$ cat src/rtl/gf8_pkg.sv
// GF(2^3) arithmetic shared by the syndrome calculator: field polynomial,
// power table of alpha, constant multiplier and the symbol / FSM types.
// Latency: n/a (types and combinational functions). Backpressure: n/a.
package gf8_pkg;

  // x^3 + x + 1
  localparam logic [3:0] GF_POLY = 4'b1011;

  typedef logic [2:0] gf_sym_t;

  // alpha^0 .. alpha^6 (alpha^7 wraps back to alpha^0)
  localparam gf_sym_t GF_ALPHA_POW [0:6] = '{
    3'b001, 3'b010, 3'b100, 3'b011, 3'b110, 3'b111, 3'b101
  };

  typedef enum logic {
    ST_ACCUM = 1'b0,
    ST_HOLD  = 1'b1
  } state_t;

  // Shift-and-add multiply; whenever the shifted operand would overflow into
  // x^3 it is folded back with the low bits of the field polynomial.
  function automatic gf_sym_t gf8_mul(input gf_sym_t a, input gf_sym_t b);
    gf_sym_t p;
    gf_sym_t aa;
    p  = '0;
    aa = a;
    for (int i = 0; i < 3; i++) begin
      if (b[i]) p = p ^ aa;
      aa = {aa[1:0], 1'b0} ^ (aa[2] ? GF_POLY[2:0] : 3'b000);
    end
    return p;
  endfunction

endpackage

$ cat src/rtl/gf8_syndrome_calc_if.sv
// Symbol-in / syndromes-out handshake bundle for gf8_syndrome_calc.
// Latency: n/a (wiring only). Backpressure: valid/ready on both sides.
// Ports: in_valid/in_ready/in_data (symbols), out_valid/out_ready/syndromes/err_flag (result).
interface gf8_syndrome_calc_if #(
  parameter int NSYN = 4
);
  import gf8_pkg::*;

  logic              in_valid;
  logic              in_ready;
  gf_sym_t           in_data;
  logic              out_valid;
  logic              out_ready;
  logic [3*NSYN-1:0] syndromes;
  logic              err_flag;

  // Upstream/downstream environment side
  modport master (
    output in_valid, in_data, out_ready,
    input  in_ready, out_valid, syndromes, err_flag
  );

  // Syndrome calculator side
  modport slave (
    input  in_valid, in_data, out_ready,
    output in_ready, out_valid, syndromes, err_flag
  );

endinterface

$ cat src/rtl/gf8_horner_cell.sv
// One Horner accumulator: S <= S*alpha^POW ^ sym, or S <= sym on the first symbol.
// Latency: result registered on the accepting edge. Backpressure: advances only when i_en.
// Ports: clk, rst_n, i_sym, i_load_first, i_en; o_syn (register), o_next (value it would load).
module gf8_horner_cell
  import gf8_pkg::*;
#(
  parameter int POW = 1
) (
  input  logic    clk,
  input  logic    rst_n,
  input  gf_sym_t i_sym,
  input  logic    i_load_first,
  input  logic    i_en,
  output gf_sym_t o_syn,
  output gf_sym_t o_next
);

  localparam gf_sym_t C_ALPHA = GF_ALPHA_POW[POW % 7];

  gf_sym_t r_syn;
  gf_sym_t w_mul;
  gf_sym_t w_next;

  assign w_mul  = gf8_mul(r_syn, C_ALPHA);
  // First symbol overwrites, which also discards the previous codeword.
  assign w_next = i_load_first ? i_sym : (w_mul ^ i_sym);

  always_ff @(posedge clk or negedge rst_n) begin
    if (!rst_n) begin
      r_syn <= '0;
    end else if (i_en) begin
      r_syn <= w_next;
    end
  end

  assign o_syn  = r_syn;
  assign o_next = w_next;

endmodule

$ cat src/rtl/gf8_syndrome_calc.sv
// Streaming RS syndrome calculator over GF(8): S_j = r(alpha^j), j = 1..NSYN, via Horner.
// Latency: out_valid rises on the edge that accepts the Nth symbol; min N+1 cycles/codeword.
// Backpressure: results held (in_ready low) until out_ready; in_valid low stalls accumulation.
// Ports: clk, rst_n (async active-low); bus (slave): in_valid/in_ready/in_data,
//        out_valid/out_ready/syndromes {S_NSYN..S_1}/err_flag.
module gf8_syndrome_calc
  import gf8_pkg::*;
#(
  parameter int N    = 7,
  parameter int NSYN = 4
) (
  input  logic                 clk,
  input  logic                 rst_n,
  gf8_syndrome_calc_if.slave   bus
);

  if (N < 2 || N > 7) begin : g_bad_n
    $error("gf8_syndrome_calc: N must be in 2..7");
  end
  if (NSYN < 1 || NSYN > 6) begin : g_bad_nsyn
    $error("gf8_syndrome_calc: NSYN must be in 1..6");
  end

  localparam logic [2:0] C_LAST = 3'(N - 1);

  state_t                 r_state;
  state_t                 w_state_nxt;
  logic [2:0]             r_cnt;
  logic                   r_err;
  logic                   w_in_ready;
  logic                   w_out_valid;
  logic                   w_acc;
  logic                   w_last;
  logic                   w_first;
  logic [NSYN-1:0][2:0]   w_syn;
  logic [NSYN-1:0][2:0]   w_next;

  assign w_in_ready  = (r_state == ST_ACCUM);
  assign w_out_valid = (r_state == ST_HOLD);
  assign w_acc       = bus.in_valid && w_in_ready;
  assign w_first     = (r_cnt == 3'd0);
  assign w_last      = w_acc && (r_cnt == C_LAST);

  always_comb begin
    w_state_nxt = r_state;
    case (r_state)
      ST_ACCUM: if (w_last)        w_state_nxt = ST_HOLD;
      ST_HOLD:  if (bus.out_ready) w_state_nxt = ST_ACCUM;
      default:                     w_state_nxt = ST_ACCUM;
    endcase
  end

  always_ff @(posedge clk or negedge rst_n) begin
    if (!rst_n) begin
      r_state <= ST_ACCUM;
    end else begin
      r_state <= w_state_nxt;
    end
  end

  always_ff @(posedge clk or negedge rst_n) begin
    if (!rst_n) begin
      r_cnt <= '0;
    end else if (w_acc) begin
      r_cnt <= w_last ? 3'd0 : (r_cnt + 3'd1);
    end
  end

  // Flag is taken from the values being loaded so it is valid together with out_valid.
  always_ff @(posedge clk or negedge rst_n) begin
    if (!rst_n) begin
      r_err <= 1'b0;
    end else if (w_last) begin
      r_err <= |w_next;
    end else if (w_out_valid && bus.out_ready) begin
      r_err <= 1'b0;
    end
  end

  for (genvar j = 1; j <= NSYN; j++) begin : g_cell
    gf8_horner_cell #(
      .POW (j)
    ) u_cell (
      .clk          (clk),
      .rst_n        (rst_n),
      .i_sym        (bus.in_data),
      .i_load_first (w_first),
      .i_en         (w_acc),
      .o_syn        (w_syn[j-1]),
      .o_next       (w_next[j-1])
    );
  end

  assign bus.in_ready  = w_in_ready;
  assign bus.out_valid = w_out_valid;
  assign bus.syndromes = w_syn;
  assign bus.err_flag  = r_err;

endmodule

$ cat src/flat_wrapper.sv
// flat-port wrapper written by rule: the top's interface ports become plain ports
module gf8_syndrome_calc_flat import gf8_pkg::*;
#(
  parameter int N    = 7,
  parameter int NSYN = 4
)
  (clk, rst_n, bus_in_valid, bus_in_data, bus_out_ready, bus_in_ready, bus_out_valid, bus_syndromes, bus_err_flag);
  gf8_syndrome_calc_if #(.NSYN(NSYN)) bus_i ();
  input  logic clk;
  input  logic rst_n;
  input wire logic [$bits(bus_i.in_valid)-1:0] bus_in_valid;
  input wire logic [$bits(bus_i.in_data)-1:0] bus_in_data;
  input wire logic [$bits(bus_i.out_ready)-1:0] bus_out_ready;
  output wire logic [$bits(bus_i.in_ready)-1:0] bus_in_ready;
  output wire logic [$bits(bus_i.out_valid)-1:0] bus_out_valid;
  output wire logic [$bits(bus_i.syndromes)-1:0] bus_syndromes;
  output wire logic [$bits(bus_i.err_flag)-1:0] bus_err_flag;
  assign bus_i.in_valid = bus_in_valid;
  assign bus_i.in_data = bus_in_data;
  assign bus_i.out_ready = bus_out_ready;
  assign bus_in_ready = bus_i.in_ready;
  assign bus_out_valid = bus_i.out_valid;
  assign bus_syndromes = bus_i.syndromes;
  assign bus_err_flag = bus_i.err_flag;
  gf8_syndrome_calc #(.N(N), .NSYN(NSYN)) u_core (.clk(clk), .rst_n(rst_n), .bus(bus_i));
endmodule
$ cat config.mk
export PLATFORM = asap7
export DESIGN_NAME = gf8_syndrome_calc_flat
export DESIGN_NICKNAME = d
export VERILOG_FILES = /design/src/rtl/gf8_pkg.sv /design/src/rtl/gf8_syndrome_calc_if.sv /design/src/rtl/gf8_horner_cell.sv /design/src/rtl/gf8_syndrome_calc.sv /design/src/flat_wrapper.sv
export SDC_FILE = /design/constraint.sdc
export NUM_CORES = 1
export LEC_CHECK = 0
export ABC_AREA = 1
export BUFFER_PORTS_ARGS = -buffer_cell BUFx2_ASAP7_75t_R
export CORE_MARGIN = 1.5
export CORE_UTILIZATION = 50
export CORNER = BC
export DETAILED_ROUTE_END_ITERATION = 7
export PLACE_DENSITY = 0.72
export SLEW_MARGIN = 10
export SYNTH_ARGS = -nofsm -noshare
export SYNTH_HDL_FRONTEND = slang
export SYNTH_HIERARCHICAL = 1
export SYNTH_MINIMUM_KEEP_SIZE = 0
export SYNTH_SLANG_ARGS = --single-unit
$ cat constraint.sdc
# times in ps, capacitances in fF
create_clock -name clk -period 260 [get_ports clk]
set_input_delay 52 -clock clk [delete_from_list [all_inputs] [get_ports clk]]
set_output_delay 52 -clock clk [all_outputs]
set_load 3 [all_outputs]
$ cat asap7_excerpts/config.mk
# Some lines of asap7/config.mk
# The design's config.mk overrides what is set with ?=.
export DONT_USE_CELLS          = *x1p*_ASAP7* *xp*_ASAP7*
export DONT_USE_CELLS          += SDF* ICG*
export IO_PLACER_H             ?= M4
export IO_PLACER_V             ?= M5
export MIN_ROUTING_LAYER       ?= M2
export MIN_CLK_ROUTING_LAYER   ?= M4
export MAX_ROUTING_LAYER       ?= M7
$ cat asap7_excerpts/tech.lef
# Some lines of asap7/lef/asap7_tech_1x_201209.lef
LAYER M1
  TYPE ROUTING ;
  DIRECTION VERTICAL ;
  PITCH 0.036 ;
  WIDTH 0.018 ;
END M1
LAYER M2
  TYPE ROUTING ;
  DIRECTION HORIZONTAL ;
  WIDTH 0.018 ;
  PITCH 0.045 0.036 ;
END M2
LAYER M3
  TYPE ROUTING ;
  DIRECTION VERTICAL ;
  PITCH 0.036 ;
  WIDTH 0.018 ;
END M3
LAYER M4
  TYPE ROUTING ;
  DIRECTION HORIZONTAL ;
  PITCH 0.048 ;
  WIDTH 0.024 ;
END M4
LAYER M5
  TYPE ROUTING ;
  DIRECTION VERTICAL ;
  PITCH 0.048 ;
  WIDTH 0.024 ;
END M5
LAYER M6
  TYPE ROUTING ;
  DIRECTION HORIZONTAL ;
  PITCH 0.064 ;
  WIDTH 0.032 ;
END M6
LAYER M7
  TYPE ROUTING ;
  DIRECTION VERTICAL ;
  PITCH 0.064 ;
  WIDTH 0.032 ;
  TYPE ROUTING ;
  DIRECTION VERTICAL ;
END M7
# Some lines of asap7/lef/asap7sc7p5t_28_R_1x_220121a.lef
SITE asap7sc7p5t
  CLASS CORE ;
  SIZE 0.054 BY 0.270 ;
END asap7sc7p5t
$ cat asap7_excerpts/setRC.tcl
# Some lines of asap7/setRC.tcl
# Resistance in kohm and capacitance in fF, per um of wire. Final timing uses extracted values instead.
set_layer_rc -layer M2 -resistance 4.62311E-02 -capacitance 1.84542E-01
set_layer_rc -layer M3 -resistance 3.63251E-02 -capacitance 1.53955E-01
set_layer_rc -layer M4 -resistance 2.03083E-02 -capacitance 1.89434E-01
set_layer_rc -layer M5 -resistance 1.93005E-02 -capacitance 1.71593E-01
set_layer_rc -layer M6 -resistance 1.18619E-02 -capacitance 1.76146E-01
set_layer_rc -layer M7 -resistance 1.25311E-02 -capacitance 1.47030E-01
set_wire_rc -signal -resistance 3.23151E-02 -capacitance 1.73323E-01
set_wire_rc -clock -resistance 5.13971E-02 -capacitance 1.44549E-01
$ cat asap7_excerpts/cells.lib
/* Parts of the Liberty data used for synthesis and timing (excerpt, values as in the source).
   Cells: for some kinds of gate, the type with the most total area after synthesis of run 1. It
   also covers part of the worst setup path after synthesis of run 1. Delay tables are given for
   some arcs of that path, cut to the rows and columns near its slews and loads. Where several
   tables fit an arc's edges, the slowest sets its delay; tables that set no delay on this path are
   left out. Further tables are examples, with their first few index points only. Units and nominal
   conditions, the same in each file, are given once. Everything else is left out. */
/* asap7/lib/NLDM/asap7sc7p5t_AO_RVT_FF_nldm_211120.lib.gz */
library (asap7sc7p5t_AO_RVT_FF_nldm_211120) {
  delay_model : table_lookup;
  capacitive_load_unit (1,ff);
  leakage_power_unit : "1pW";
  time_unit : "1ps";
  voltage_unit : "1V";
  nom_temperature : 0;
  nom_voltage : 0.77;
  operating_conditions (PVT_0P77V_0C) {
    process : 1;
    temperature : 0;
    voltage : 0.77;
  }
  cell (AOI21x1_ASAP7_75t_R) {
    area : 0.11664;
    leakage_power () {
      value : 80.7926;
    }
    pin (Y) {
      direction : output;
      function : "(!A1 * !B) + (!A2 * !B)";
      max_capacitance : 23.04;
    }
    pin (A1) {
      direction : input;
      capacitance : 1.23979;
    }
    pin (A2) {
      direction : input;
      capacitance : 1.08977;
    }
    pin (B) {
      direction : input;
      capacitance : 1.24162;
    }
  }
}
/* asap7/lib/NLDM/asap7sc7p5t_INVBUF_RVT_FF_nldm_220122.lib.gz */
library (asap7sc7p5t_INVBUF_RVT_FF_nldm_211120) {
  lu_table_template (delay_template_7x7_x1) {
    variable_1 : input_net_transition;
    variable_2 : total_output_net_capacitance;
  }
  cell (INVx1_ASAP7_75t_R) {
    area : 0.04374;
    pin (Y) {
      direction : output;
      function : "!A";
      max_capacitance : 46.08;
      timing () {
        related_pin : "A";
        timing_sense : negative_unate;
        timing_type : combinational;
        cell_rise (delay_template_7x7_x1) {
          index_1 ("5, 10, 20, 40, 80");
          index_2 ("0.72, 1.44, 2.88, 5.76");
          values ( \
            "5.14806, 7.10554, 10.9386, 18.4988", \
            "6.61307, 8.77241, 12.5882, 20.1878", \
            "8.68634, 11.5546, 16.0743, 23.6779", \
            "11.5826, 15.3862, 21.4407, 30.6086", \
            "15.5679, 20.7902, 28.861, 41.2033" \
          );
        }
      }
    }
    pin (A) {
      direction : input;
      capacitance : 0.683716;
    }
  }
}
/* asap7/lib/NLDM/asap7sc7p5t_OA_RVT_FF_nldm_211120.lib.gz */
library (asap7sc7p5t_OA_RVT_FF_nldm_211120) {
  cell (OAI21x1_ASAP7_75t_R) {
    area : 0.11664;
    leakage_power () {
      value : 91.5746;
    }
    pin (Y) {
      direction : output;
      function : "(!A1 * !A2) + (!B)";
      max_capacitance : 46.08;
    }
    pin (A1) {
      direction : input;
      capacitance : 1.23921;
    }
    pin (A2) {
      direction : input;
      capacitance : 1.07892;
    }
    pin (B) {
      direction : input;
      capacitance : 1.37889;
    }
  }
}
/* asap7/lib/NLDM/asap7sc7p5t_SIMPLE_RVT_FF_nldm_211120.lib.gz */
library (asap7sc7p5t_SIMPLE_RVT_FF_nldm_250407) {
  lu_table_template (delay_template_7x7) {
    variable_1 : input_net_transition;
    variable_2 : total_output_net_capacitance;
  }
  power_lut_template (power_template_7x7) {
    variable_1 : input_transition_time;
    variable_2 : total_output_net_capacitance;
  }
  cell (AND3x1_ASAP7_75t_R) {
    area : 0.08748;
    pin (Y) {
      direction : output;
      function : "(A * B * C)";
      max_capacitance : 46.08;
      timing () {
        related_pin : "A";
        timing_sense : positive_unate;
        timing_type : combinational;
        cell_fall (delay_template_7x7) {
          index_1 ("20, 40, 80, 160");
          index_2 ("11.52, 23.04, 46.08");
          values ( \
            "39.934, 66.5519, 119.776", \
            "43.4388, 70.0801, 123.268", \
            "48.0665, 74.7831, 128.002", \
            "54.3476, 81.0568, 134.278" \
          );
        }
      }
    }
    pin (A) {
      direction : input;
      capacitance : 0.653322;
    }
    pin (B) {
      direction : input;
      capacitance : 0.612447;
    }
    pin (C) {
      direction : input;
      capacitance : 0.645417;
    }
  }
  cell (NAND2x1_ASAP7_75t_R) {
    area : 0.08748;
    cell_leakage_power : 73.0228;
    leakage_power () {
      value : 73.0228;
    }
    pin (Y) {
      direction : output;
      function : "(!A) + (!B)";
      max_capacitance : 46.08;
    }
    pin (A) {
      direction : input;
      capacitance : 1.07898;
    }
    pin (B) {
      direction : input;
      capacitance : 1.08055;
    }
  }
  cell (NOR2x1_ASAP7_75t_R) {
    area : 0.08748;
    cell_leakage_power : 45.8729;
    leakage_power () {
      value : 45.8729;
    }
    pin (Y) {
      direction : output;
      function : "(!A * !B)";
      max_capacitance : 46.08;
      internal_power () {
        related_pin : "B";
        rise_power (power_template_7x7) {
          index_1 ("5, 10, 20");
          index_2 ("0.72, 1.44");
          values ( \
            "0.582777, 0.596245", \
            "0.567803, 0.578972", \
            "0.565157, 0.570824" \
          );
        }
      }
    }
    pin (A) {
      direction : input;
      capacitance : 1.08944;
    }
    pin (B) {
      direction : input;
      capacitance : 1.10419;
    }
  }
  cell (NOR3x1_ASAP7_75t_R) {
    area : 0.16038;
    pin (Y) {
      direction : output;
      function : "(!A * !B * !C)";
      max_capacitance : 46.08;
      timing () {
        related_pin : "C";
        timing_sense : negative_unate;
        timing_type : combinational;
        cell_fall (delay_template_7x7) {
          index_1 ("10, 20");
          index_2 ("0.72, 1.44, 2.88");
          values ( \
            "10.9553, 12.8397, 16.4296", \
            "13.9144, 15.9371, 19.5794" \
          );
        }
      }
    }
    pin (A) {
      direction : input;
      capacitance : 1.43523;
    }
    pin (B) {
      direction : input;
      capacitance : 1.39649;
    }
    pin (C) {
      direction : input;
      capacitance : 1.3572;
    }
  }
  cell (XNOR2x2_ASAP7_75t_R) {
    area : 0.16038;
    pin (Y) {
      direction : output;
      function : "(A * B) + (!A * !B)";
      max_capacitance : 92.16;
      timing () {
        related_pin : "B";
        timing_sense : negative_unate;
        timing_type : combinational;
        when : "!A";
        cell_fall (delay_template_7x7) {
          index_1 ("10, 20");
          index_2 ("1.44, 2.88, 5.76");
          values ( \
            "25.7601, 28.3497, 32.6001", \
            "27.6704, 30.2613, 34.5213" \
          );
        }
      }
    }
    pin (A) {
      direction : input;
      capacitance : 1.08224;
    }
    pin (B) {
      direction : input;
      capacitance : 1.01434;
    }
  }
}
/* asap7/lib/NLDM/asap7sc7p5t_SEQ_RVT_FF_nldm_220123.lib */
library (asap7sc7p5t_SEQ_RVT_FF_nldm_220123) {
  power_lut_template (passive_power_template_7x1) {
    variable_1 : input_transition_time;
  }
  cell (DFFASRHQNx1_ASAP7_75t_R) {
    area : 0.37908;
    leakage_power () {
      value : 190.671;
    }
    pin (QN) {
      direction : output;
      function : "IQN";
      max_capacitance : 46.08;
    }
    pin (CLK) {
      direction : input;
      capacitance : 0.503152;
      internal_power () {
        when : "(!D * !RESETN * !SETN * !QN)";
        rise_power (passive_power_template_7x1) {
          index_1 ("5, 10, 20");
          values ( \
            "0.3345, 0.32966, 0.324972" \
          );
        }
      }
    }
    pin (D) {
      direction : input;
      capacitance : 0.623429;
    }
    pin (RESETN) {
      direction : input;
      capacitance : 0.802909;
    }
    pin (SETN) {
      direction : input;
      capacitance : 1.16446;
    }
    ff (IQN,IQNN) {
      clear : "!SETN";
      clocked_on : "CLK";
      next_state : "!D";
      preset : "!RESETN";
    }
  }
}
Yosys cells after proc, flatten, opt, wreduce, memory -nomap -nowiden
Index checks and enable logic that the tools add are counted.

Register bits after elaboration: 17. Input bits: 7. Output and inout bits: 15. Word-level logic and storage cells: 44.

$add $sub $neg: 1. Equality and inequality tests: 1. Multiplexer cells: 16. Bitwise logic cells: 13. Reductions and logical operators: 6.

Operator list (count): $xor 3x3->3 (9); $mux 3 (5); $mux 2 (6); $reduce_or 12->1 (1); $xor 3x2->3 (3); $mux 1 (4); $add 3x1->3 const B (1); $eq 3x3->1 const B (1); $logic_and 1x1->1 (3); $logic_not 3->1 (1); $pmux 1 s2 (1); $reduce_bool 2->1 (1); $not 1->1 (1).

Longest topological paths before layout
Gate-level depths: netlist of run 1.

Depth in word-level cells: 9. Mapped depth: 10. Mapped depth without buffers: 10.

By module
Netlist of run 1, hierarchy kept.

Modules (own cells, without submodules): gf8_syndrome_calc (times used 1, cells each 37, area an instance 5.205 µm², seq. area each 1.895 µm²); gf8_horner_cell (u_core.g_cell[2].u_cell) (times used 1, cells each 33, area an instance 4.184 µm², seq. area each 1.137 µm²); gf8_horner_cell (u_core.g_cell[4].u_cell) (times used 1, cells each 35, area an instance 4.126 µm², seq. area each 1.137 µm²); gf8_horner_cell (u_core.g_cell[3].u_cell) (times used 1, cells each 34, area an instance 4.010 µm², seq. area each 1.137 µm²); gf8_horner_cell (u_core.g_cell[1].u_cell) (times used 1, cells each 25, area an instance 3.368 µm², seq. area each 1.137 µm²).

Least setup slack after synthesis of run 1
No wires, ideal clock.

Path kind: register to register. Start: register u_core.r_cnt[0]. End: register u_core.r_err (netlist: u_core/bus.err_flag). Arrival time: 227.0 ps. Setup slack: 17.9 ps. Cell stages (with the launch flop): 10. Path buffers: 0. Period minus slack after synthesis: 242.1 ps. Path through: DFFASRHQNx1 AND3x1 INVx1 AND3x1 XNOR2x2 INVx1 NOR2x1 NAND2x1 NOR3x1 OAI21x1.

RTL lines: start: declaration (line gf8_syndrome_calc.sv:28) `logic [2:0] r_cnt;`; start signal: assignment (line gf8_syndrome_calc.sv:65) `r_cnt <= w_last ? 3'd0 : (r_cnt + 3'd1);`; end signal: assignment (line gf8_syndrome_calc.sv:74) `r_err <= |w_next;`; end: declaration (line gf8_syndrome_calc.sv:29) `logic r_err;`.

The excerpt's cells in the synthesized netlist of run 1
Cells by type: DFFASRHQNx1 (count 17, area 6.444 µm²); NOR2x1 (count 23, area 2.012 µm²); AOI21x1 (count 15, area 1.750 µm²); NAND2x1 (count 18, area 1.575 µm²); OAI21x1 (count 9, area 1.050 µm²); INVx1 (count 20, area 0.875 µm²); XNOR2x2 (count 5, area 0.802 µm²); AND3x1 (count 3, area 0.262 µm²); NOR3x1 (count 1, area 0.160 µm²); types not in the excerpt (20) (count 53, area 5.963 µm²); total (count 164, area 20.893 µm²).

Slew, load and delay along the worst setup path after synthesis of run 1
No wires, ideal clock.

Path kind: register to register. Clock arrival at the launching flip-flop: 0.0 ps.

Arcs: DFFASRHQNx1 (arc CLK to QN, edges rise to fall, input slew 0.0 ps, fanout 5, load capacitance 7.08 fF, arc delay 58.4 ps); AND3x1 (arc A to Y, edges fall to fall, input slew 46.5 ps, fanout 11, load capacitance 11.55 fF, arc delay 44.3 ps); INVx1 (arc A to Y, edges fall to rise, input slew 58.2 ps, fanout 3, load capacitance 3.07 fF, arc delay 25.5 ps); AND3x1 (arc B to Y, edges rise to rise, input slew 31.7 ps, fanout 1, load capacitance 1.01 fF, arc delay 22.2 ps); XNOR2x2 (arc B to Y, edges rise to fall, input slew 11.3 ps, fanout 2, load capacitance 1.77 fF, arc delay 26.6 ps); INVx1 (arc A to Y, edges fall to rise, input slew 9.4 ps, fanout 1, load capacitance 1.05 fF, arc delay 7.4 ps); NOR2x1 (arc A to Y, edges rise to fall, input slew 9.2 ps, fanout 1, load capacitance 1.05 fF, arc delay 9.0 ps); NAND2x1 (arc A to Y, edges fall to rise, input slew 10.1 ps, fanout 1, load capacitance 1.30 fF, arc delay 11.1 ps); NOR3x1 (arc C to Y, edges rise to fall, input slew 13.5 ps, fanout 1, load capacitance 1.08 fF, arc delay 13.0 ps); OAI21x1 (arc A2 to Y, edges fall to rise, input slew 15.0 ps, fanout 1, load capacitance 0.62 fF, arc delay 9.4 ps).

Arrival time: 227.0 ps. Data required time: 244.9 ps. Setup slack: 17.9 ps.

==> results of run 1 <==
area by class of cell:
type                       count  area, µm²  area share, %
inverter                      34       2.04           8.42
multi-input combinational    102       11.7           48.1
sequential                    17       6.44           26.6
tie                           17      0.744           3.07
timing repair buffer          23       1.71           7.04
tap                           46       1.34           5.54
clock buffer                   4      0.292           1.20
flip-flops by register name (all words and copies together), names as in the netlist:
register / flops
u_core/bus.err_flag: 1
u_core/bus.out_valid: 1
u_core/g_cell.u_cell/o_syn: 12
u_core/r_cnt: 3
per-stage QoR:
step	hold WS [ps]	std cells	util [%]	power (mW)
floorplan	35.1	176	-	0.886
global placement	43.3	239	60.0	0.968
detailed placement	45.2	239	60.0	0.981
CTS	22.5	243	60.7	1.03
global route	21.4	243	60.7	1.07
finish	22.4	243	60.7	1.02
power by group:
| group | leakage [nW] | total (mW) | switching, mW | internal, mW |
|---|---|---|---|---|
| Sequential | 2.01 | 0.262 | 0.0891 | 0.173 |
| Combinational | 10.8 | 0.711 | 0.402 | 0.309 |
| Clock | 0.174 | 0.0519 | 0.0313 | 0.0206 |
| Total | 13.0 | 1.02 | 0.522 | 0.503 |
worst min-delay path by stage:
stage,to
6_report,u_core/g_cell[4].u_cell/o_syn[2]
5_1_grt,u_core/g_cell[4].u_cell/o_syn[2]
4_1_cts,u_core/g_cell[4].u_cell/o_syn[2]
3_5_place_dp,u_core/r_cnt[2]
3_3_place_gp,u_core/r_cnt[2]
2_1_floorplan,u_core/bus.err_flag
per-layer routing:
metal  wire, µm  up-vias  global-route usage, %  part of all wire (%)
M7            0        -                      0                     0
M6            0        0                      0                     0
M5           14        0                   2.00                   4.0
M4           17       14                   1.56                   4.8
M3          179       38                   10.4                    51
M2          141      726                   10.7                    40
M1            -      523                      -                     -
logic make-up (layout without fill, tap and decap cells):
kind of cell	after synthesis	count (layout)	share of synthesized area, %
simple gates	59	59	29.0
buf+inv	40	61	12.3
flops	17	17	30.8
xor+xnor	14	14	11.1
other cells	5	17	1.05
compound gates	29	29	15.7
worst register-to-register path: cells and delay by family, from the launching register on:
family | cells | stage delay, ps
buf+inv | 2 | 34
simple gates | 5 | 68
xor+xnor | 1 | 21
compound gates | 2 | 28
flops | 1 | 56
placed cells by master (no fill, tap or decap), drive strengths merged:
cell type,count
AND3,3
DFFASRHQN,17
OAI21,9
NOR3,1
INV,34
TIEHI,17
OR2,1
AO21,5
BUF,27
XNOR2,7
NOR2,26
AOI21,15
XOR2,7
AND2,1
NAND2,24
NAND3,3
==> reports/qor.yml, run 1 <==
status: "finished clean"
end_kind: "flip-flop"
max_freq_ghz: 4.56
grt_max_degree: 27
cp_cell_sequence: "AND3x1 -> BUFx3 -> AOI21x1 -> NAND2x2 -> XOR2x1 -> INVx2 -> NOR2x1 -> NAND2x1 -> NOR3x1 -> OAI21x1"
clkLatencyLatePin_ps: 33
ant_nets: 0
clk_path_buf_depth: 2
netlist.area_leader.share_pct: 30.8
clock-sinks: 17
rsz0062_at_grt: "false"
synth_warnings: 37
cp.required_ps: 280
pin_count: 22
postCtsResizedCells: 0
fin_crit_sh_pct: 84.4
vias_per_cell: 5.35
num-fill-cells: 234
cts_setup_buffers: 0
preCtsSetupSlack_ps: 43.6
synth_cell_type_count: 29
dp_hpwl_um: 289
path_clk_slew_ps: 22
rrSetupSlack_ps: 41
synth.most_common_cell: "NOR2x1"
yosys.area.top_type: "DFFASRHQNx1"
crit_type: "flip-flop to flip-flop"
cp_slowest_cell: "DFFASRHQNx1"
synth_async_sr_flop_share_pct: 100
hold_viol: 0
fin_crit_ps: 219
vias: 1301
cts_buffers: 3
postSynthCellCount: 164
drive_above_1_share_pct: 32.5
crit_path_start_kind: "flip-flop"
synth.area.top_cells: "DFFASRHQNx1 (31%), NOR2x1 (9.6%), AOI21x1 (8.4%)"
slew_viol_final: 0
core_region_area_um2: 39.9
io_buffer_count: 21
ys.flop_type: "DFFASRHQNx1"
nets: 205
initial_utilization_pct: 52.4
grtUsageTotal_pct: 5.09
cp.depth: 10
grt_overflow: 0
cts_max_level: 1
path_delay_family: "simple AND/OR/NAND/NOR gates"
diodes: 0
die-area_um2: 89.6
r2r_end: "u_core/bus.err_flag"
place_congestion: 0.527
wirelength_um: 352
holdBufCountCts: 0
r2r_cells: 10
cts_tree: "built"
setup_ws_ps: 40.6
drv_cap: 0
syn_area_per_cell_um2: 0.127
ys_seq_elements: 17
synth_top_cells_by_count: "NOR2x1 (23), INVx1 (20), NAND2x1 (18)"
wl_per_cell_um: 1.45
grt_pass1_vias: 1267
cpPeakStageDelay_ps: 56
rows: 23
slew_headroom_pct: 68.3
tns_ps: 0
root_buffer: "BUFx2"
postLayoutCellArea_um2: 24.2
setup_viol: 0
cp-endpoint: "u_core/bus.err_flag"
leakagePower_nw: 13.0
tightestPinTransition_ps: 101
die_y_um: 9.46
hold_path_class: "primary input to asynchronous set/reset pin"
synth_area_um2: 20.9
area_growth_pct: 16.0
crit_path_max_fanout: 8
drtIter0Drc: 10
dpl_cell_area_um2: 23.9
drc: 0
finalClockSkew_ps: 2.44
dr.pass1.iters: 2
die_w_um: 9.46
r2r_start: "u_core/r_cnt[1]"
worst-path-buf-inv: 2
grt_first_pass_wirelength_um: 580
crit_arrival_ps: 240
peakVddDrop_mv: 10.5
pwr_density_cell_nw_per_um2: 42300
synth_seq_area_share_pct: 30.8
crit_path_start: "u_core/r_cnt[1]"
Power figures use the tool's default switching activity.
==> run 2, diff against run 1 <==
Clock period 260 ps to 207 ps, I/O delays scaled along.
==> run 2 against run 1 <==
Effect of this change: first-iteration DRC count unchanged; final area up 4.0%; final cell count up 3.3%; flip-flop and latch count unchanged; via count up 1.5%; non-clock buffer count up 8; sequential share of layout area down 1.0 points; sequential power up 19%; die area unchanged; critical path type unchanged; largest cell class unchanged.
==> reports/qor.yml, run 2 (synthesized netlist as in run 1, its figures left out) <==
hold_viol: 0  # unchanged
cp.required_ps: 229  # -52 ps
crit_type: "flip-flop to flip-flop"
crit_arrival_ps: 221  # -19 ps
finalClockSkew_ps: 3.02  # +0.574 ps
cpPeakStageDelay_ps: 47  # -9 ps
postLayoutCellArea_um2: 25.2  # +4.0%
cts_buffers: 3  # unchanged
dp_cells: 244  # +2.1%
fin_crit_ps: 200  # -19.8 ps
rows: 23  # unchanged
core_region_area_um2: 39.9  # unchanged
clkLatencyLatePin_ps: 33  # about the same
rrSetupSlack_ps: 7  # -33 ps
die_w_um: 9.46  # unchanged
slew_viol_final: 0  # unchanged
die-area_um2: 89.6  # unchanged
peakVddDrop_mv: 12.9  # +24%
pwr_density_cell_nw_per_um2: 53100  # +26%
final_core_util_pct: 63.2  # +2.4 points
grtUsageTotal_pct: 5.18  # +0.094 points
diodes: 0  # unchanged
vias_per_cell: 5.26  # -1.8%
drv_cap: 0  # unchanged
r2r_start: "u_core/r_cnt[1]"
fin_crit_sh_pct: 96.4  # +12 points
pin_count: 22  # unchanged
place_congestion: 0.484  # -8.3%
holdBufCountCts: 0  # unchanged
cp.depth: 9  # -1
layout_common_cells: "BUFx2 (25), NOR2x1 (23), NAND2x1 (18)"
drtIter0Drc: 10  # unchanged
whs_ps: 12.9  # -9.44 ps
crit_path_max_fanout: 10  # +2
grt_first_pass_wirelength_um: 594  # +2.4%
dpl_cell_area_um2: 24.7  # +3.0%
drive_above_1_share_pct: 37.1  # +4.6 points
crit_path_start: "u_core/r_cnt[1]"
cp_cell_sequence: "AND3x4 -> INVx4 -> AND3x1 -> XNOR2x2 -> INVx1 -> NOR2x1 -> NAND2x1 -> NOR3x1 -> OAI21x1"
clock-sinks: 17  # unchanged
setup_viol: 0  # unchanged
path_delay_family: "simple AND/OR/NAND/NOR gates"
cp-endpoint: "u_core/bus.err_flag"
drc: 0  # unchanged
dp_hpwl_um: 283  # -2.3%
grt_pass1_vias: 1306  # +3.1%
end_kind: "flip-flop"
worst-path-buf-inv: 2  # unchanged
die_y_um: 9.46  # unchanged
slew_headroom_pct: 81.0  # +13 points
crit_path_start_kind: "flip-flop"
nets: 213  # +3.9%
cts_tree: "built"
tns_ps: 0  # unchanged
clk_path_buf_depth: 2  # unchanged
preCtsSetupSlack_ps: 7.76  # -35.8 ps
cp_slowest_cell: "DFFASRHQNx1"
wirelength_um: 344  # -2.3%
rsz0062_at_grt: "false"
layout_commonest_cell: "BUFx2"
r2r_end: "u_core/bus.err_flag"
initial_utilization_pct: 52.4  # unchanged
cts_max_level: 1  # unchanged
tightestPinTransition_ps: 60.6  # -40.7 ps
largest_reg_flops: 12  # unchanged
r2r_cells: 9  # -1
layoutNonFillerInstCount: 251  # +3.3%
vias: 1320  # +1.5%
max_freq_ghz: 5.01  # +9.9%
path_clk_slew_ps: 23  # about the same
finalPower_mw: 1.34  # +31%
root_buffer: "BUFx2"
status: "finished clean"
io_buffer_count: 21  # unchanged
setup_ws_ps: 7.44  # -33.2 ps
area_growth_pct: 20.7
leakagePower_nw: 13.9  # +7.4%
grt_overflow: 0  # unchanged
hold_path_class: "primary input to asynchronous set/reset pin"
ant_nets: 0  # unchanged
grt_max_degree: 27  # unchanged
wl_per_cell_um: 1.37  # -5.4%
dr.pass1.iters: 2  # unchanged
==> run 2: worst min path at each step <==
| stage | startpoint | endpoint | slack (ps) | cells after the start |
|---|---|---|---|---|
| floorplan | rst_n | u_core/bus.err_flag | 24 | 0 |
| global placement | u_core/bus.out_valid | u_core/bus.out_valid | 46 | 1 |
| detailed placement | u_core/bus.out_valid | u_core/bus.out_valid | 48 | 1 |
| CTS | rst_n | u_core/g_cell[4].u_cell/o_syn[0] | 12 | 1 |
| global route | rst_n | u_core/g_cell[4].u_cell/o_syn[0] | 12 | 1 |
| finish | rst_n | u_core/g_cell[4].u_cell/o_syn[0] | 13 | 1 |
==> run 2: power breakdown <==
group | leakage, nW | total, mW | switching [mW] | internal [mW]
sequential | 2.01 | 0.312 | 0.0947 | 0.217
clock | 0.174 | 0.0663 | 0.0405 | 0.0259
combinational | 11.7 | 0.962 | 0.537 | 0.425
total | 13.9 | 1.34 | 0.672 | 0.668
==> run 2: cell type report <==
| class | count | area, µm² |
|---|---|---|
| fill | 238 | 14.7 |
| multi-input combinational | 102 | 11.8 |
| sequential | 17 | 6.44 |
| timing repair buffer | 31 | 2.46 |
| inverter | 34 | 2.14 |
| tap | 46 | 1.34 |
| tie | 17 | 0.744 |
| clock buffer | 4 | 0.292 |
==> run 2: metal layers <==
metal  track usage [%]  routed length [µm]  up-vias
M7                   0                   0        -
M6                   0                   0        0
M5                1.57                  11        0
M4                1.61                  24       13
M3                11.1                 180       66
M2                10.7                 128      699
M1                   -                   -      542
==> run 2: timing repair <==
action,4_1_cts,5_1_grt
setup buffers,0,3
gates resized for setup,0,0
setup endpoints to repair,0,1
==> run 3, diff against run 2 <==
Settings changed: CELL_PAD_IN_SITES_DETAIL_PLACEMENT set to 1, CELL_PAD_IN_SITES_GLOBAL_PLACEMENT set to 1, CORE_UTILIZATION 50 to 45, GPL_TIMING_DRIVEN set to 0, HOLD_SLACK_MARGIN set to 8.0, PLACE_DENSITY 0.72 to unset, PLACE_DENSITY_LB_ADDON set to 0.1.
==> run 3 against run 2 <==
Effect of this change: global-route usage grew 0.11 points; final cell count up 1.6%; register-to-register slack got worse by 4 ps; critical path depth did not move; hold slack got worse by 0.82 ps; sequential share of layout area down 0.22 points; clock skew is essentially flat; utilization is 5.0 points lower; highest routed layer unchanged.
==> reports/qor.yml, run 3 (synthesized netlist as in run 1, its figures left out) <==
grt.busiest_layer: "M3"
drv_cap: 0  # unchanged
wirelength_um: 392  # +14%
fin_crit_sh_pct: 98.1  # +1.7 points
slew_headroom_pct: 82.2  # +1.2 points
leakagePower_nw: 14.0  # +0.57%
grtUsageTotal_pct: 5.29  # +0.11 points
rows: 24  # +4.3%
max_freq_ghz: 4.92  # -1.8%
initial_utilization_pct: 47.8  # -4.6 points
die_w_um: 9.81  # +3.7%
clk_path_buf_depth: 2  # unchanged
dp_hpwl_um: 330  # +17%
wl_per_cell_um: 1.54  # +12%
end_kind: "flip-flop"
path_delay_family: "simple AND/OR/NAND/NOR gates"
path_clk_slew_ps: 22  # about the same
peakVddDrop_mv: 6.57  # -49%
cts_buffers: 3  # unchanged
crit_arrival_ps: 223  # +2 ps
pwr_density_cell_nw_per_um2: 53100  # about the same
dr.pass1.iters: 2  # unchanged
drc: 0  # unchanged
whs_ps: 12.1  # -0.823 ps
gr-usage-m4_pct: 2.16  # +0.56 points
dp_cells: 245  # +0.41%
grt_pass1_vias: 1389  # +6.4%
crit_path_max_fanout: 9  # -1
tns_ps: 0  # unchanged
layoutNonFillerInstCount: 255  # +1.6%
die-area_um2: 96.3  # +7.5%
diodes: 0  # unchanged
worst-path-buf-inv: 2  # unchanged
cp.required_ps: 227  # -2 ps
drtIter0Drc: 15  # +5
vias: 1361  # +3.1%
cts_max_level: 1  # unchanged
tightestPinTransition_ps: 56.8  # -3.84 ps
area_growth_pct: 21.7
die_y_um: 9.81  # +3.7%
fin_crit_ps: 203  # +3.58 ps
crit_type: "flip-flop to flip-flop"
clock-sinks: 17  # unchanged
cpPeakStageDelay_ps: 47  # about the same
grt_overflow: 0  # unchanged
vias_per_cell: 5.34  # +1.5%
cts_tree: "built"
slew_viol_final: 0  # unchanged
root_buffer: "BUFx2"
layout_common_cells: "BUFx2 (29), NOR2x1 (23), NAND2x1 (18)"
ant_nets: 0  # unchanged
largest_reg_flops: 12  # unchanged
cp_cell_sequence: "AND3x4 -> INVx4 -> AND3x1 -> XNOR2x2 -> INVx2 -> NOR2x1 -> NAND2x1 -> NOR3x1 -> OAI21x1"
grt.m2_usage_pct: 10.4  # -0.30 points
core_region_area_um2: 43.7  # +9.6%
drive_above_1_share_pct: 38.2  # +1.1 points
setup_viol: 0  # unchanged
hold_viol: 0  # unchanged
layout_commonest_cell: "BUFx2"
finalPower_mw: 1.35  # +0.86%
gr-usage-m3_pct: 11.3  # +0.11 points
grt_first_pass_wirelength_um: 654  # +10%
io_buffer_count: 21  # unchanged
place_congestion: 0.493  # +1.9%
finalClockSkew_ps: 2.97  # -0.0472 ps
crit_path_start_kind: "flip-flop"
pin_count: 22  # unchanged
nets: 215  # +0.94%
cp_slowest_cell: "DFFASRHQNx1"
rsz0062_at_grt: "false"
clkLatencyLatePin_ps: 33  # about the same
status: "finished clean"
grt_max_degree: 18  # -33%
hold_path_class: "primary input to asynchronous set/reset pin"
-- run 3: changes by cell type in the layout (fill, tap and decap cells not counted) --
cell | before | now
BUFx3 | 9 | 6
INVx2 | 7 | 8
BUFx4f | 0 | 1
INVx1 | 17 | 16
BUFx2 | 25 | 29
-- run 3: final cells by class --
cell class              instances  area, µm²
well taps                      48       1.40
flip-flops and latches         17       6.44
tie cells                      17      0.744
plain buffers                   6      0.525
fillers                       339       18.3
inverters                      34       2.16
multi-input cells             102       11.8
clock buffers                   4      0.292
repair buffers                 27       2.08
-- run 3: repair_timing --
item	in CTS	in global routing
hold buffers	0	0
setup endpoints to repair	1	1
pin swaps	1	3
resized for setup	0	2
setup buffers	5	1
-- run 3: final timing paths --
path | from | to | slack, ps | cells past startpoint
max | u_core/r_cnt[2] | u_core/bus.err_flag | 4 | 9
min | rst_n | u_core/bus.out_valid | 12 | 1
max reg2reg | u_core/r_cnt[2] | u_core/bus.err_flag | 4 | 9
min reg2reg | u_core/bus.out_valid | u_core/bus.out_valid | 49 | 1
max in group asynchronous | rst_n | u_core/g_cell[2].u_cell/o_syn[1] | 183 | 1
min in group clk | bus_out_ready | u_core/bus.out_valid | 14 | 2
-- run 3: power breakdown --
| group | switching [mW] | internal (mW) | leakage [nW] |
|---|---|---|---|
| registers | 0.0872 | 0.217 | 2.01 |
| logic | 0.555 | 0.427 | 11.8 |
| clock network | 0.0389 | 0.0258 | 0.174 |
| total | 0.681 | 0.670 | 14.0 |
-- run 3: stage by stage --
stage | setup WS (ps) | utilization, % | cell area (µm²)
2_1_floorplan | -11.4 | - | 21.6
3_3_place_gp | -22.3 | 56.2 | 24.6
3_5_place_dp | -25.7 | 56.2 | 24.6
4_1_cts | 3.14 | 57.8 | 25.3
5_1_grt | 0.129 | 58.1 | 25.4
6_report | 3.86 | 58.1 | 25.4
-- run 3: metal layers --
metal  routed length, µm  vias to the layer above
M1                     -                      543
M2                   142                      750
M3                   208                       52
M4                    25                       16
M5                    15                        0
M6                     0                        0
M7                     0                        -
-- run 3: worst reg2reg max path: cells and delay by family (launching register included) --
family | cells | stage delay, ps
AOI/OAI and AO/OA | 1 | 10
and+or+nand+nor | 5 | 83
xor gates and xnor gates | 1 | 29
buffers and inverters | 2 | 21
DFF | 1 | 47
